<file path="src/rtl/mandlebrot_pkg.sv">
// Shared types and defaults for the Mandelbrot frame scheduler.
// Holds the FSM state encoding and the pipeline slot bundle.
package mandlebrot_pkg;

  localparam int DEF_DATA_WIDTH = 8;
  localparam int DEF_ADDR_WIDTH = 9;
  localparam int DEF_NUM_PIXELS = 512;

  typedef enum logic [1:0] {
    ST_IDLE  = 2'd0,
    ST_RUN   = 2'd1,
    ST_DRAIN = 2'd2,
    ST_DONE  = 2'd3
  } state_t;

  typedef struct packed {
    logic                      valid;
    logic                      recirc;
    logic [DEF_ADDR_WIDTH-1:0] addr;
    logic [DEF_DATA_WIDTH-1:0] iter;
  } slot_t;

endpackage

</file>
<file path="src/rtl/mandlebrot_slot_arbiter.sv">
// Per-cycle slot decision: retire, recirculate or start a new pixel.
// Recirculation outranks new issue so in-flight pixels never starve.
module mandlebrot_slot_arbiter
  import mandlebrot_pkg::*;
#(
  parameter int DATA_WIDTH = DEF_DATA_WIDTH,
  parameter int ADDR_WIDTH = DEF_ADDR_WIDTH
) (
  input  state_t                i_state,
  input  logic                  i_addr_left,
  input  logic [ADDR_WIDTH-1:0] i_next_addr,
  input  logic [DATA_WIDTH-1:0] i_cap,
  input  logic                  i_ret_valid,
  input  logic                  i_ret_escaped,
  input  logic [ADDR_WIDTH-1:0] i_ret_addr,
  input  logic [DATA_WIDTH-1:0] i_ret_iter,
  output logic                  o_retire,
  output logic                  o_new,
  output logic                  o_recirc,
  output logic                  o_valid,
  output logic [ADDR_WIDTH-1:0] o_addr,
  output logic [DATA_WIDTH-1:0] o_iter
);

  logic w_retire;
  logic w_recirc;
  logic w_new;

  assign w_retire = i_ret_valid &&
                    (i_ret_escaped || i_ret_iter >= i_cap);
  assign w_recirc = i_ret_valid && !w_retire;
  assign w_new    = !w_recirc && i_addr_left &&
                    (i_state == ST_RUN);

  assign o_retire = w_retire;
  assign o_recirc = w_recirc;
  assign o_new    = w_new;

  // Select what occupies the pipeline input slot next cycle.
  always_comb begin
    o_valid = 1'b0;
    o_addr  = '0;
    o_iter  = '0;
    unique case (1'b1)
      w_recirc: begin
        o_valid = 1'b1;
        o_addr  = i_ret_addr;
        o_iter  = i_ret_iter + 1'b1;
      end
      w_new: begin
        o_valid = 1'b1;
        o_addr  = i_next_addr;
      end
      default: ;
    endcase
  end

endmodule

</file>
<file path="src/rtl/mandlebrot_scheduler.sv">
// Frame scheduler feeding the shared Mandelbrot iteration pipeline.
// Define MANDLEBROT_SCHED_STATS_EN for frame_cycles/recirc_count.
module mandlebrot_scheduler
  import mandlebrot_pkg::*;
#(
  parameter int DATA_WIDTH = DEF_DATA_WIDTH,
  parameter int ADDR_WIDTH = DEF_ADDR_WIDTH,
  parameter int NUM_PIXELS = DEF_NUM_PIXELS
) (
  input  logic                  clk,
  input  logic                  rst,
  input  logic                  start,
  input  logic [DATA_WIDTH-1:0] max_iter,
  output logic                  busy,
  output logic                  done,
  output logic                  issue_valid,
  output logic                  issue_recirc,
  output logic [ADDR_WIDTH-1:0] issue_addr,
  output logic [DATA_WIDTH-1:0] issue_iter,
  input  logic                  ret_valid,
  input  logic [ADDR_WIDTH-1:0] ret_addr,
  input  logic [DATA_WIDTH-1:0] ret_iter,
  input  logic                  ret_escaped,
  output logic                  we,
  output logic [ADDR_WIDTH-1:0] waddr,
  output logic [DATA_WIDTH-1:0] d
`ifdef MANDLEBROT_SCHED_STATS_EN
  ,
  output logic [31:0]           frame_cycles,
  output logic [31:0]           recirc_count
`endif
);

  localparam logic [ADDR_WIDTH:0] LP_NPIX =
    (ADDR_WIDTH+1)'(NUM_PIXELS);

  state_t                r_state;
  state_t                w_state_nxt;
  logic [DATA_WIDTH-1:0] r_cap;
  logic [ADDR_WIDTH:0]   r_next_addr;
  logic [ADDR_WIDTH:0]   r_inflight;

  logic                  w_accept;
  logic                  w_addr_left;
  logic                  w_retire;
  logic                  w_new;
  logic                  w_recirc;
  logic                  w_valid;
  logic [ADDR_WIDTH-1:0] w_addr;
  logic [DATA_WIDTH-1:0] w_iter;

  assign w_accept    = start &&
                       (r_state == ST_IDLE ||
                        r_state == ST_DONE);
  assign w_addr_left = r_next_addr < LP_NPIX;
  assign busy = (r_state == ST_RUN) ||
                (r_state == ST_DRAIN);
  assign done = (r_state == ST_DONE);

  mandlebrot_slot_arbiter #(
    .DATA_WIDTH (DATA_WIDTH),
    .ADDR_WIDTH (ADDR_WIDTH)
  ) u_arb (
    .i_state       (r_state),
    .i_addr_left   (w_addr_left),
    .i_next_addr   (r_next_addr[ADDR_WIDTH-1:0]),
    .i_cap         (r_cap),
    .i_ret_valid   (ret_valid),
    .i_ret_escaped (ret_escaped),
    .i_ret_addr    (ret_addr),
    .i_ret_iter    (ret_iter),
    .o_retire      (w_retire),
    .o_new         (w_new),
    .o_recirc      (w_recirc),
    .o_valid       (w_valid),
    .o_addr        (w_addr),
    .o_iter        (w_iter)
  );

  // Frame FSM state register.
  always_ff @(posedge clk or posedge rst) begin
    if (rst) r_state <= ST_IDLE;
    else     r_state <= w_state_nxt;
  end

  // Frame FSM next-state logic.
  always_comb begin
    w_state_nxt = r_state;
    unique case (r_state)
      ST_IDLE, ST_DONE: begin
        if (w_accept) w_state_nxt = ST_RUN;
      end
      ST_RUN: begin
        if (r_next_addr == LP_NPIX)
          w_state_nxt = ST_DRAIN;
      end
      ST_DRAIN: begin
        if (r_inflight == '0 && !ret_valid)
          w_state_nxt = ST_DONE;
      end
      default: w_state_nxt = ST_IDLE;
    endcase
  end

  // Cap, pixel cursor and in-flight bookkeeping.
  always_ff @(posedge clk or posedge rst) begin
    if (rst) begin
      r_cap       <= '0;
      r_next_addr <= '0;
      r_inflight  <= '0;
    end else begin
      if (w_accept) begin
        r_cap       <= max_iter;
        r_next_addr <= '0;
      end else if (w_new) begin
        r_next_addr <= r_next_addr + 1'b1;
      end
      if (w_new && !w_retire)
        r_inflight <= r_inflight + 1'b1;
      else if (w_retire && !w_new)
        r_inflight <= r_inflight - 1'b1;
    end
  end

  // Registered pipeline slot and framebuffer write.
  always_ff @(posedge clk or posedge rst) begin
    if (rst) begin
      issue_valid  <= 1'b0;
      issue_recirc <= 1'b0;
      issue_addr   <= '0;
      issue_iter   <= '0;
      we           <= 1'b0;
      waddr        <= '0;
      d            <= '0;
    end else begin
      issue_valid  <= w_valid;
      issue_recirc <= w_recirc;
      issue_addr   <= w_addr;
      issue_iter   <= w_iter;
      we           <= w_retire;
      waddr        <= w_retire ? ret_addr : '0;
      d            <= w_retire ? ret_iter : '0;
    end
  end

`ifdef MANDLEBROT_SCHED_STATS_EN
  // Per-frame cycle and recirculation counters.
  always_ff @(posedge clk or posedge rst) begin
    if (rst) begin
      frame_cycles <= '0;
      recirc_count <= '0;
    end else if (w_accept) begin
      frame_cycles <= '0;
      recirc_count <= '0;
    end else if (busy) begin
      frame_cycles <= frame_cycles + 1'b1;
      if (w_recirc)
        recirc_count <= recirc_count + 1'b1;
    end
  end
`endif

endmodule

</file>
<file path="config.mk">
export PLATFORM = asap7
export DESIGN_NAME = mandlebrot_scheduler
export DESIGN_NICKNAME = d
export VERILOG_FILES = /design/src/rtl/mandlebrot_pkg.sv /design/src/rtl/mandlebrot_slot_arbiter.sv /design/src/rtl/mandlebrot_scheduler.sv
export SDC_FILE = /design/constraint.sdc
export NUM_CORES = 1
export LEC_CHECK = 0
export BUFFER_PORTS_ARGS = -buffer_cell BUFx4_ASAP7_75t_R
export CORE_MARGIN = 1.2
export CORE_UTILIZATION = 57
export CORNER = TC
export DETAILED_ROUTE_END_ITERATION = 10
export PLACE_DENSITY = 0.78
export SYNTH_ARGS = -nofsm -noshare
export SYNTH_HDL_FRONTEND = slang
export SYNTH_SLANG_ARGS = --single-unit
</file>
<file path="constraint.sdc">
# times in ps, capacitances in fF
create_clock -name clk -period 440 [get_ports clk]
set_clock_uncertainty 20 [all_clocks]
set_input_delay 22 -clock clk [delete_from_list [all_inputs] [get_ports clk]]
set_output_delay 22 -clock clk [all_outputs]
set_load 2 [all_outputs]
</file>
Yosys cells after proc, flatten, opt, wreduce, memory -nomap -nowiden

Cells that the tools add are included.

Bits in registers: 67
Bits of input ports: 30
Output and inout port bits: 39
Logic and storage cells: 59

Add/subtract/negate cells: 4
Magnitude comparators: 2
Eq/ne operators: 7
Muxes and demuxes: 13
Reductions and logical operators: 22

Operator list:

| cell                                                                   | count |
|---|---|
| 10-bit 2-to-1 mux                                                      | 4 |
| 10-bit by 1-bit adder with 10-bit output (second input constant)       | 2 |
| 9-bit one-hot mux with 2 select lines                                  | 1 |
| 8-bit 2-to-1 mux                                                       | 2 |
| 10-bit equality test (second input constant)                           | 1 |
| 10-bit logical NOT                                                     | 1 |
| 10-bit less-than comparator (second input constant)                    | 1 |
| 10-bit by 1-bit subtractor with 10-bit output (second input constant)  | 1 |
| 9-bit 2-to-1 mux                                                       | 1 |
| 8-bit by 1-bit adder with 8-bit output (second input constant)         | 1 |
| 8-bit greater-or-equal comparator                                      | 1 |
| 1-bit logical AND                                                      | 8 |
| 2-bit 2-to-1 mux                                                       | 3 |
| 2-bit one-hot mux with 3 select lines                                  | 1 |
| 2-bit equality test (second input constant)                            | 2 |
| 1-bit logical NOT                                                      | 4 |
| 2-bit by 1-bit != test with 1-bit output (second input constant)       | 2 |
| 2-bit nonzero test                                                     | 2 |
| 2-bit OR reduction                                                     | 2 |
| 1-bit logical OR                                                       | 3 |
| 3-bit AND reduction                                                    | 1 |
| 2-bit by 1-bit equality test with 1-bit output (second input constant) | 1 |
| 2-bit logical NOT                                                      | 1 |
| 2-bit != test (second input constant)                                  | 1 |
| 1-bit 2-to-1 mux                                                       | 1 |

Logic depth before layout (Yosys ltp)

Gate-level depths: netlist of the first run.

Word-level depth: 12
Gate-level depth with buffers: 11
Depth with buffers taken out: 9

Modules after synthesis

Synthesis of the first run repeated with hierarchy kept, for this count alone.

Cell total of the unflattened synthesis: 353
Area, all modules: 50.680 µm²

Modules (own cells, without submodules):

| module                  | times used | cells an instance | area each (µm²) | seq. area each (µm²) |
|---|---|---|---|---|
| mandlebrot_scheduler    | 1          | 274               | 42.646          | 25.398 |
| mandlebrot_slot_arbiter | 1          | 79                | 8.034           | 0.000 |

Least setup slack after synthesis of the first run

OpenSTA, ideal clock, no wires.

Kind: register -> register
Start: register r_state[0]
End: register r_inflight[4]
Library setup time: 8.5 ps
Arrival: 349.6 ps
Required time: 411.5 ps
Setup slack: 61.9 ps
Stages on the path, launching flop included: 11
Path buffers: 2
Clock period less this slack: 378.1 ps
Cell sequence: DFFASRHQNx1 -> INVx2 -> AND4x2 -> INVx6 -> BUFx12f -> FAx1 -> BUFx3 -> AND4x2 -> AND4x2 -> NAND2x1 -> OA211x2

Word-level cells in the longest chain between the ends: 5
Elaborated cells on any way between the ends: 7
Classes of those cells: eq/ne: 1; mux: 1; reduce/logical: 5

Ends and longest elaborated chain:

| element                                          | RTL line                      | source |
|---|---|---|
| start: declaration                               | mandlebrot_scheduler.sv:37    | `state_t r_state;` |
| start signal: assignment                         | mandlebrot_scheduler.sv:83    | `else r_state <= w_state_nxt;` |
| 2-bit by 1-bit equality test with 1-bit output * | mandlebrot_slot_arbiter.sv:33 | `(i_state == ST_RUN);` |
| 1-bit logical AND *                              | mandlebrot_slot_arbiter.sv:32 | `assign w_new = !w_recirc && i_addr_left &&` |
| 1-bit logical NOT                                | mandlebrot_scheduler.sv:120   | `else if (w_retire && !w_new)` |
| 1-bit logical AND                                | mandlebrot_scheduler.sv:120   |  |
| 2-bit nonzero test (no line)                     | --                            |  |
| end signal: assignment                           | mandlebrot_scheduler.sv:119   | `r_inflight <= r_inflight + 1'b1;` |
| end signal: assignment                           | mandlebrot_scheduler.sv:121   | `r_inflight <= r_inflight - 1'b1;` |
| end: declaration                                 | mandlebrot_scheduler.sv:41    | `logic [ADDR_WIDTH:0] r_inflight;` |

Every way passes the cells marked *; elsewhere a longest branch is shown, timed or not.
A chain may end at the register's enable or synchronous reset.

Worst setup path after layout of the first run

Ends and elaborated chain as after synthesis.

==> impl_metrics.tcl, run 1 <==
set metrics [dict create \
    gp_congestion 0.5754 \
    fin_crit_ps 421.7 \
    hold_ws_ps -4.902 \
    fin_tns_setup_ps 0 \
    synth_seq_area_share_pct 49.45 \
    cts_root_buf "BUFx2" \
    synth.cell_area_sq_um 51.37 \
    drc 0 \
    fin_util_pct 80.92 \
    syn_inst 346 \
    powerDensity_nw_per_um2 10050 \
    setup_viol 0 \
    min_path_type "in2async" \
    synth.distinct_cells 37 \
    grt_usage_pct 9.190 \
    r2r-end "r_inflight[4]" \
    antenna_left 0 \
    switchingPower_mw 0.2620 \
    grt_overflow 0 \
    internal-power_mw 0.4434 \
    p_total_mw 0.7054 \
    cts_buffers 9 \
    cp_max_fo 17 \
    clk_pin_slew_ps 36 \
    cts_resized 0 \
    maxCapViolations 0 \
    use_m4_pct 2.763 \
    max_freq_mhz 2371 \
    postSynthAreaPerCell_sq_um 0.1485 \
    cp.arrival_ps 447 \
    required_ps 466 \
    synth_ff_type "DFFASRHQNx1" \
    violations "hold timing" \
    pwr-share-clk_pct 13.3 \
    grt_most_used_layer "M3" \
    final_layout_size_suffix_gt1_share_pct 47.92 \
    swShare_pct 37.14 \
    vias 3935 \
    htreeDepth 3 \
    cts_tree "built" \
    yosysWarnings 1 \
    p_leak_nw 52.26 \
    m2_usage_pct 18.37 \
    pwr-share-comb_pct 45.9 \
    grt_use_m3_pct 20.58 \
    grt_pass1_wl_um 1679 \
    die_w_um 11.89 \
    rows 34 \
    syn_to_final_growth_pct 36.67 \
    vias_per_cell 6.091 \
    grt_pass1_vias 3729 \
    io_pins 69 \
    start_util_pct 59.21 \
    drv_slew 0 \
    min_period_over_period_pct 95.84 \
    clock_latency_ps 64 \
    rsz0062_at_grt "false" \
    ir_drop_uv 3081 \
    cts_buffer_depth 2 \
    ff2ff_path_depth 8 \
    r2r_setup_slack_ps 18 \
    worstMarginPinSlew_ps 210.4 \
    wl_um 1008 \
    ys_ff_latch 67 \
    status "finished, violations left" \
    synth-async-reset-ratio_pct 100.0 \
    p_seq_share_pct 40.7 \
    worst_setup_path_start_kind "flip-flop" \
    cts_sinks 67 \
    end_kind "flip-flop" \
    dr.pass1.iters 4 \
    dieArea_sq_um 141.4 \
    r2r_start "r_state[0]" \
    hpwl_um 691.1 \
    path_class "reg2reg" \
    die_h_um 11.89 \
    core_sq_um 86.75 \
    wl_per_cell_um 1.560 \
    grt_max_degree 68 \
    drt_iter0_drc 103 \
    fin_nets 605 \
    max_slew_margin_pct 34.24 \
    final_hold_viol_count 4 \
    diodes 0 \
    numPortBuffers 68 \
]
-- placed cells by master (no fill, tap or decap), types with 11 or more instances in the layout --
| cell type | n |
|---|---|
| BUFx2 | 101 |
| BUFx4 | 68 |
| DFFASRHQNx1 | 67 |
| TIEHIx1 | 67 |
| INVx1 | 59 |
| AND2x2 | 34 |
| NAND2x1 | 18 |
| OA211x2 | 16 |
| AND3x1 | 13 |
| AO22x1 | 12 |
| OA21x2 | 12 |
| AO21x1 | 11 |
-- per-layer routing --
metal | vias to the layer above | wire length, um
M1 | 1527 | -
M2 | 2104 | 325
M3 | 258 | 537
M4 | 46 | 106
M5 | 0 | 38
M6 | 0 | 0
M7 | - | 0
-- power groups by stage --
| stage | combinational, mW | clock, mW | sequential [mW] |
|---|---|---|---|
| 3_3_place_gp | 0.294 | 0 | 0.291 |
| 2_1_floorplan | 0.249 | 0 | 0.277 |
| 3_5_place_dp | 0.297 | 0 | 0.292 |
| 5_1_grt | 0.340 | 0.100 | 0.291 |
| 6_report | 0.324 | 0.0941 | 0.287 |
| 4_1_cts | 0.322 | 0.0947 | 0.287 |
-- cell usage after synthesis, types with 8 or more instances --
master / number / share of area (%)
OR3x1: 8 / 1.4
AND3x1: 13 / 2.2
OA211x2: 16 / 3.6
AO21x1: 11 / 1.9
OR4x1: 9 / 1.8
NAND2x1: 18 / 3.1
NOR2x1: 8 / 1.4
AO22x1: 12 / 3.1
DFFASRHQNx1: 67 / 49
INVx1: 60 / 5.1
XNOR2x2: 10 / 3.1
OA21x2: 12 / 2.4
AND2x2: 34 / 5.8
-- through the flow --
step	cells	cell area, sq um	setup WS (ps)
finish	646	70.20	18.31
global route	646	70.20	8.217
CTS	644	70.06	25.25
detailed placement	541	62.50	32.85
global placement	541	62.50	40.55
floorplan	412	54.25	61.93
-- cells by family after synthesis --
group / Yosys count / synth area share [%]
AND/OR/NAND/NOR: 112 / 20.35
buffers and inverters: 77 / 8.146
AO/OA/AOI/OAI: 68 / 15.33
flip-flops: 67 / 49.45
XOR/XNOR: 19 / 5.989
adder cells (fa/ha/maj): 2 / 0.6529
other: 1 / 0.08515
-- state kept, by name (all words and copies together) (netlist names) --
register / flops
r_state: 2
we: 1
issue_addr: 9
d: 8
r_next_addr: 10
issue_valid: 1
r_cap: 8
issue_recirc: 1
issue_iter: 8
waddr: 9
r_inflight: 10
-- worst max-delay path: stages (launching register included) --
cell	delay, ps
DFFASRHQNx1	82
INVx2	24
AND4x2	57
INVx6	23
FAx1	72
AND4x2	53
AO21x1	18
OA211x2	26
OA211x2	26
-- final cells by class --
| class | instances | area [sq um] |
|---|---|---|
| multi-input combinational | 201 | 21.74 |
| sequential | 67 | 25.40 |
| tie | 67 | 2.931 |
| fill | 382 | 16.55 |
| clock inverter | 4 | 0.3353 |
| tap | 68 | 1.983 |
| timing repair buffer | 165 | 14.11 |
| clock buffer | 11 | 0.8019 |
| inverter | 63 | 2.901 |
-- repair_timing --
action | CTS | global route
hold buffers | 88 | 2
endpoints found under the hold margin | 48 | 2
setup buffers | 0 | 0
-- worst max-delay path by stage --
stage | startpoint | endpoint | slack, ps | cells past startpoint
2_1_floorplan | r_state[0] | r_inflight[4] | 62 | 10
3_3_place_gp | r_state[0] | r_inflight[4] | 41 | 8
3_5_place_dp | r_state[0] | r_inflight[4] | 33 | 8
4_1_cts | r_state[0] | r_inflight[4] | 25 | 8
5_1_grt | r_state[0] | r_inflight[4] | 8 | 8
6_report | r_state[0] | r_inflight[4] | 18 | 8
Note: power is estimated with default switching activity, not from simulation.
==> run 2, diff against run 1 <==
CORE_MARGIN = 0.5   (was 1.2)
==> run 2 against run 1 <==
  * The run now ends clean
  * Clock-buffer cell count down 1
  * Sequential power about the same
  * Highest routed layer unchanged
  * Clock power up 18%
==> impl_metrics.tcl, run 2 (synthesized netlist as in run 1, its figures left out) <==
set metrics [dict create \
    status "completed" \
    path_cells "INVx2, AND4x2, INVx6, FAx1, BUFx3, AND4x2, AND4x2, NAND2x1, OA211x2" \
    cts_tree "built" \
    mostFrequentLayoutCell "BUFx2" \
    cp_common_cell "AND4x2" \
    cts_resized 0 \
    clk_pin_slew_ps 39 \
    die_h_um 10.49 \
    r2r-end "r_inflight[4]" \
    rsz0062_at_grt "false" \
    drc 0 \
    cp_max_fo 17 \
    final_layout_size_suffix_gt1_share_pct 48.10 \
    io_pins 69 \
    reg_top3 "r_inflight: 10 flops, r_next_addr: 10 flops" \
    powerDensity_nw_per_um2 10220 \
    diodes 0 \
    cts_buffers 9 \
    path_depth 9 \
    crit_family "simple AND/OR/NAND/NOR gates" \
    cts_hold_buf 92 \
    die_w_um 10.49 \
    hpwl_um 644.2 \
    vias_per_cell 6.112 \
    final_hold_viol_count 0 \
    min_period_over_period_pct 89.52 \
    grt_pass1_vias 3786 \
    grt_max_degree 44 \
    fin_ws_ps 46.12 \
    fin_nets 606 \
    slowest_stage "DFFASRHQNx1" \
    max_slew_margin_pct 32.81 \
    core_sq_um 89.30 \
    place_ws_ps 56.45 \
    gp_congestion 0.5377 \
    cp.arrival_ps 436 \
    numPortBuffers 68 \
    setup.worst_path.end "r_inflight[4]" \
    required_ps 482 \
    maxCapViolations 0 \
    cts_root_buf "BUFx2" \
    ff2ff_path_depth 9 \
    drt_iter0_drc 85 \
    cts_sinks 67 \
    fin_tns_setup_ps 0 \
    slowest_delay_ps 82 \
    wl_per_cell_um 1.532 \
    dr.pass1.iters 4 \
    max_freq_mhz 2539 \
    fillers 444 \
    grt_pass1_wl_um 1677 \
    grt_overflow 0 \
    post_cts.repair.setup_buffers 0 \
    min_path_type "in2reg" \
    path_buf_inv 3 \
    worstMarginPinSlew_ps 215.0 \
    setup_viol 0 \
    worst_setup_path_start_kind "flip-flop" \
    most-common-layout-cells "BUFx2 (101), BUFx4 (68), DFFASRHQNx1 (67), TIEHIx1 (67), INVx1 (59)" \
    layoutNonFillerInstCount 650 \
    antenna_left 0 \
    ir_drop_uv 3583 \
    grt_usage_pct 11.77 \
    end_kind "flip-flop" \
    start_util_pct 57.52 \
    htreeDepth 3 \
    path_class "reg2reg" \
    rows 35 \
    startpoint "r_state[0]" \
    fin_crit_ps 393.9 \
    p_leak_nw 52.76 \
    wl_um 996 \
    clock_latency_ps 66 \
    dieArea_sq_um 110.1 \
    drv_slew 0 \
    dp.cells 542 \
    syn_to_final_growth_pct 37.98 \
    r2r_setup_slack_ps 46 \
    r2r_start "r_state[0]" \
    vias 3973 \
    cts_buffer_depth 2 \
]
run 2: cell types whose count changed in the layout (fill, tap and decap cells not counted), sizes merged:
cell and delta:
INV +1, CKINVDC +1
run 2: worst min-delay path: cells and delay by family:
| kind | cells | cell delay [ps] |
|---|---|---|
| buffers and inverters | 2 | 41 |
| AOI/OAI and AO/OA | 1 | 12 |
| and+or+nand+nor | 1 | 34 |
run 2: worst min path at each step:
stage | from | end | slack [ps] | cells after the start
6_report | ret_valid | r_inflight[1] | 3 | 4
5_1_grt | ret_iter[6] | issue_iter[6] | 0.6 | 4
4_1_cts | ret_valid | r_inflight[1] | 0.4 | 4
3_5_place_dp | ret_iter[0] | issue_iter[0] | 31 | 2
3_3_place_gp | ret_iter[0] | issue_iter[0] | 30 | 2
2_1_floorplan | ret_iter[0] | issue_iter[0] | -0.9 | 1
run 2: stage by stage:
step                hold WS, ps  power [mW]  area (sq um)  utilization, %
floorplan               -0.9124      0.5260         54.25               -
CTS                      0.3590      0.7216         70.87           79.36
detailed placement        30.59      0.5893         62.53           70.02
finish                    3.143      0.7244         70.87           79.36
global route             0.5837      0.7503         70.87           79.36
global placement          30.07      0.5838         62.53           70.02
run 2: routing by layer:
metal	wire length [um]	vias up	track usage (%)
M5	37	0	4.273
M4	90	52	2.905
M2	313	2163	23.87
M1	-	1529	-
M3	554	229	26.39
M7	0	-	0
M6	0	0	0
run 2: final cells by class:
cell class / instances / area [sq um] / area share, %
clock buffer: 10 / 0.8602 / 1.214
clock inverter: 6 / 0.7727 / 1.090
inverter: 63 / 2.901 / 4.094
multi-input combinational: 201 / 21.74 / 30.67
sequential: 67 / 25.40 / 35.84
tap: 70 / 2.041 / 2.880
tie: 67 / 2.931 / 4.135
timing repair buffer: 166 / 14.23 / 20.08
run 2: report_power, final:
group | internal [mW] | switching [mW] | total (mW)
logic | 0.184 | 0.142 | 0.327
registers | 0.231 | 0.0555 | 0.286
clock network | 0.0377 | 0.0734 | 0.111
==> run 3, diff against run 2 <==
CORE_UTILIZATION = 51   (was 57)
GPL_TIMING_DRIVEN = 0   (was unset)
PLACE_DENSITY = 0.74   (was 0.78)
clock period = 350 ps   (was 440 ps; I/O delays follow)
==> run 3 against run 2 <==
  * Clock power increased by 23%
  * First-iteration DRC count increased by 27%
  * Design area increased by 3.6%
  * Final cell count increased by 4.6%
  * Largest power group unchanged
  * Setup slack got worse by 40 ps
  * Via count increased by 1.9%
  * Power increased by 29%
  * Largest cell class unchanged
  * Global-route usage decreased by 1.2 points
  * Critical path depth unchanged
  * Die area increased by 11%
  * Sequential share of layout area decreased by 1.2 points
  * Maximum frequency increased by 14%
==> impl_metrics.tcl, run 3 (synthesized netlist as in run 1, its figures left out) <==
set metrics [dict create \
    fin_nets 632 \
    ir_drop_uv 4906 \
    vias 4049 \
    place_area_sq_um 64.01 \
    cts_buffer_depth 2 \
    slowest_stage "DFFASRHQNx1" \
    core_sq_um 99.80 \
    worstMarginPinSlew_ps 61.07 \
    cp.arrival_ps 382 \
    grt_usage_pct 10.61 \
    clock_latency_ps 63 \
    cts_root_buf "BUFx2" \
    wl_um 1004 \
    gp_congestion 0.5711 \
    wl_m3_um 542 \
    max_slew_margin_pct 80.92 \
    grt_overflow 0 \
    io_pins 69 \
    grt_pass1_vias 3908 \
    cts_sinks 67 \
    drt_iter0_drc 108 \
    powerDensity_nw_per_um2 12770 \
    drv_slew 0 \
    grt_max_degree 35 \
    cp_max_fo 7 \
    finish.instance_area_sq_um 73.40 \
    maxCapViolations 0 \
    path_class "reg2reg" \
    cp_common_cell "AND4x2" \
    crit_family "simple AND/OR/NAND/NOR gates" \
    cts_buffers 9 \
    cts_tree "built" \
    place_ws_ps -49.54 \
    fin_ws_ps 5.787 \
    clk_pin_slew_ps 34 \
    path_buf_inv 3 \
    final_layout_size_suffix_gt1_share_pct 50.33 \
    syn_to_final_growth_pct 42.89 \
    p_leak_nw 56.49 \
    most-common-layout-cells "BUFx2 (112), BUFx4 (68), DFFASRHQNx1 (67), TIEHIx1 (67), INVx1 (59)" \
    min_period_over_period_pct 98.35 \
    final_hold_viol_count 0 \
    min_path_type "in2reg" \
    numPortBuffers 68 \
    reg_top3 "r_inflight: 10 flops, r_next_addr: 10 flops" \
    grt_pass1_wl_um 1688 \
    highest_layer "M6" \
    fin_tns_setup_ps 0 \
    rows 37 \
    required_ps 388 \
    fin_util_pct 73.54 \
    diodes 0 \
    rsz0062_at_grt "true" \
    drc 0 \
    vias_per_cell 5.954 \
    start_util_pct 51.47 \
    drt-m2-wl_um 328 \
    die_w_um 11.04 \
    p_total_mw 0.9374 \
    worst_setup_path_start_kind "flip-flop" \
    dieArea_sq_um 121.8 \
    max_freq_mhz 2905 \
    mostFrequentLayoutCell "BUFx2" \
    fin_crit_ps 344.2 \
    path_cells "INVx2, AND4x2, INVx6, FAx1, BUFx3, AND4x2, AND4x2, NAND2x1, OA211x2" \
    dr.pass1.iters 4 \
    setup_viol 0 \
    end_kind "flip-flop" \
    die_h_um 11.04 \
    wl_per_cell_um 1.476 \
    status "completed" \
    slowest_delay_ps 72 \
    antenna_left 0 \
    htreeDepth 3 \
    route.m4.wl_um 90 \
    r2r_setup_slack_ps 6 \
    hpwl_um 667.7 \
]
[run 3: changes by cell type in the layout (fill, tap and decap cells not counted), sizes merged]
cell     previous run  this run
CKINVDC             1         0
BUF               176       204
INV                68        67
[run 3: worst paths after layout]
path | startpoint | to | cells past startpoint
max | r_state[0] | r_inflight[4] | 9
min | start | r_next_addr[9] | 5
max reg2reg | r_state[0] | r_inflight[4] | 9
min reg2reg | r_cap[3] | r_cap[3] | 1
max in group asynchronous | rst | r_inflight[6] | 8
min in group asynchronous | rst | d[1] | 7
[run 3: power by group]
group | switching [mW] | leakage, nW | internal, mW
combinational | 0.197 | 43.6 | 0.254
sequential | 0.0593 | 11.3 | 0.291
clock | 0.0793 | 1.58 | 0.0567
total | 0.336 | 56.5 | 0.602
[run 3: timing repair]
action,in CTS,in global routing
endpoints found under the hold margin,119,4
resized for setup,1,0
setup buffers,8,6
cloned,0,1
pin swaps,2,0
endpoints found under the setup margin,4,2
hold buffers,91,3
[run 3: layer usage]
metal,GRT usage (%),vias up
M7,0,-
M6,0,0
M5,4.222,2
M4,2.305,61
M3,23.09,257
M2,22.15,2148
M1,-,1581
[run 3: area by class of cell]
cell class              instances  area, sq um
repair inverters                1      0.08748
well taps                      74        2.158
inverters                      63        2.901
repair buffers                178        15.72
flip-flops and latches         67        25.40
multi-input cells             201        21.74
tie cells                      67        2.931
clock inverters                 3       0.2479
clock buffers                  13        1.181
fillers                       522        26.40
plain buffers                  13        1.035
[run 3: worst register-to-register path: stages (launching register included)]
cell	delay (ps)
DFFASRHQNx1	72
INVx2	14
AND4x2	47
INVx6	13
FAx1	22
BUFx3	32
AND4x2	40
AND4x2	37
NAND2x1	9
OA211x2	35
[run 3: stage by stage]
stage               std cells  hold WS, ps
floorplan                 412       -5.412
global placement          554        25.34
detailed placement        556        10.26
CTS                       670      0.02692
global route              680        1.456
finish                    680        4.077
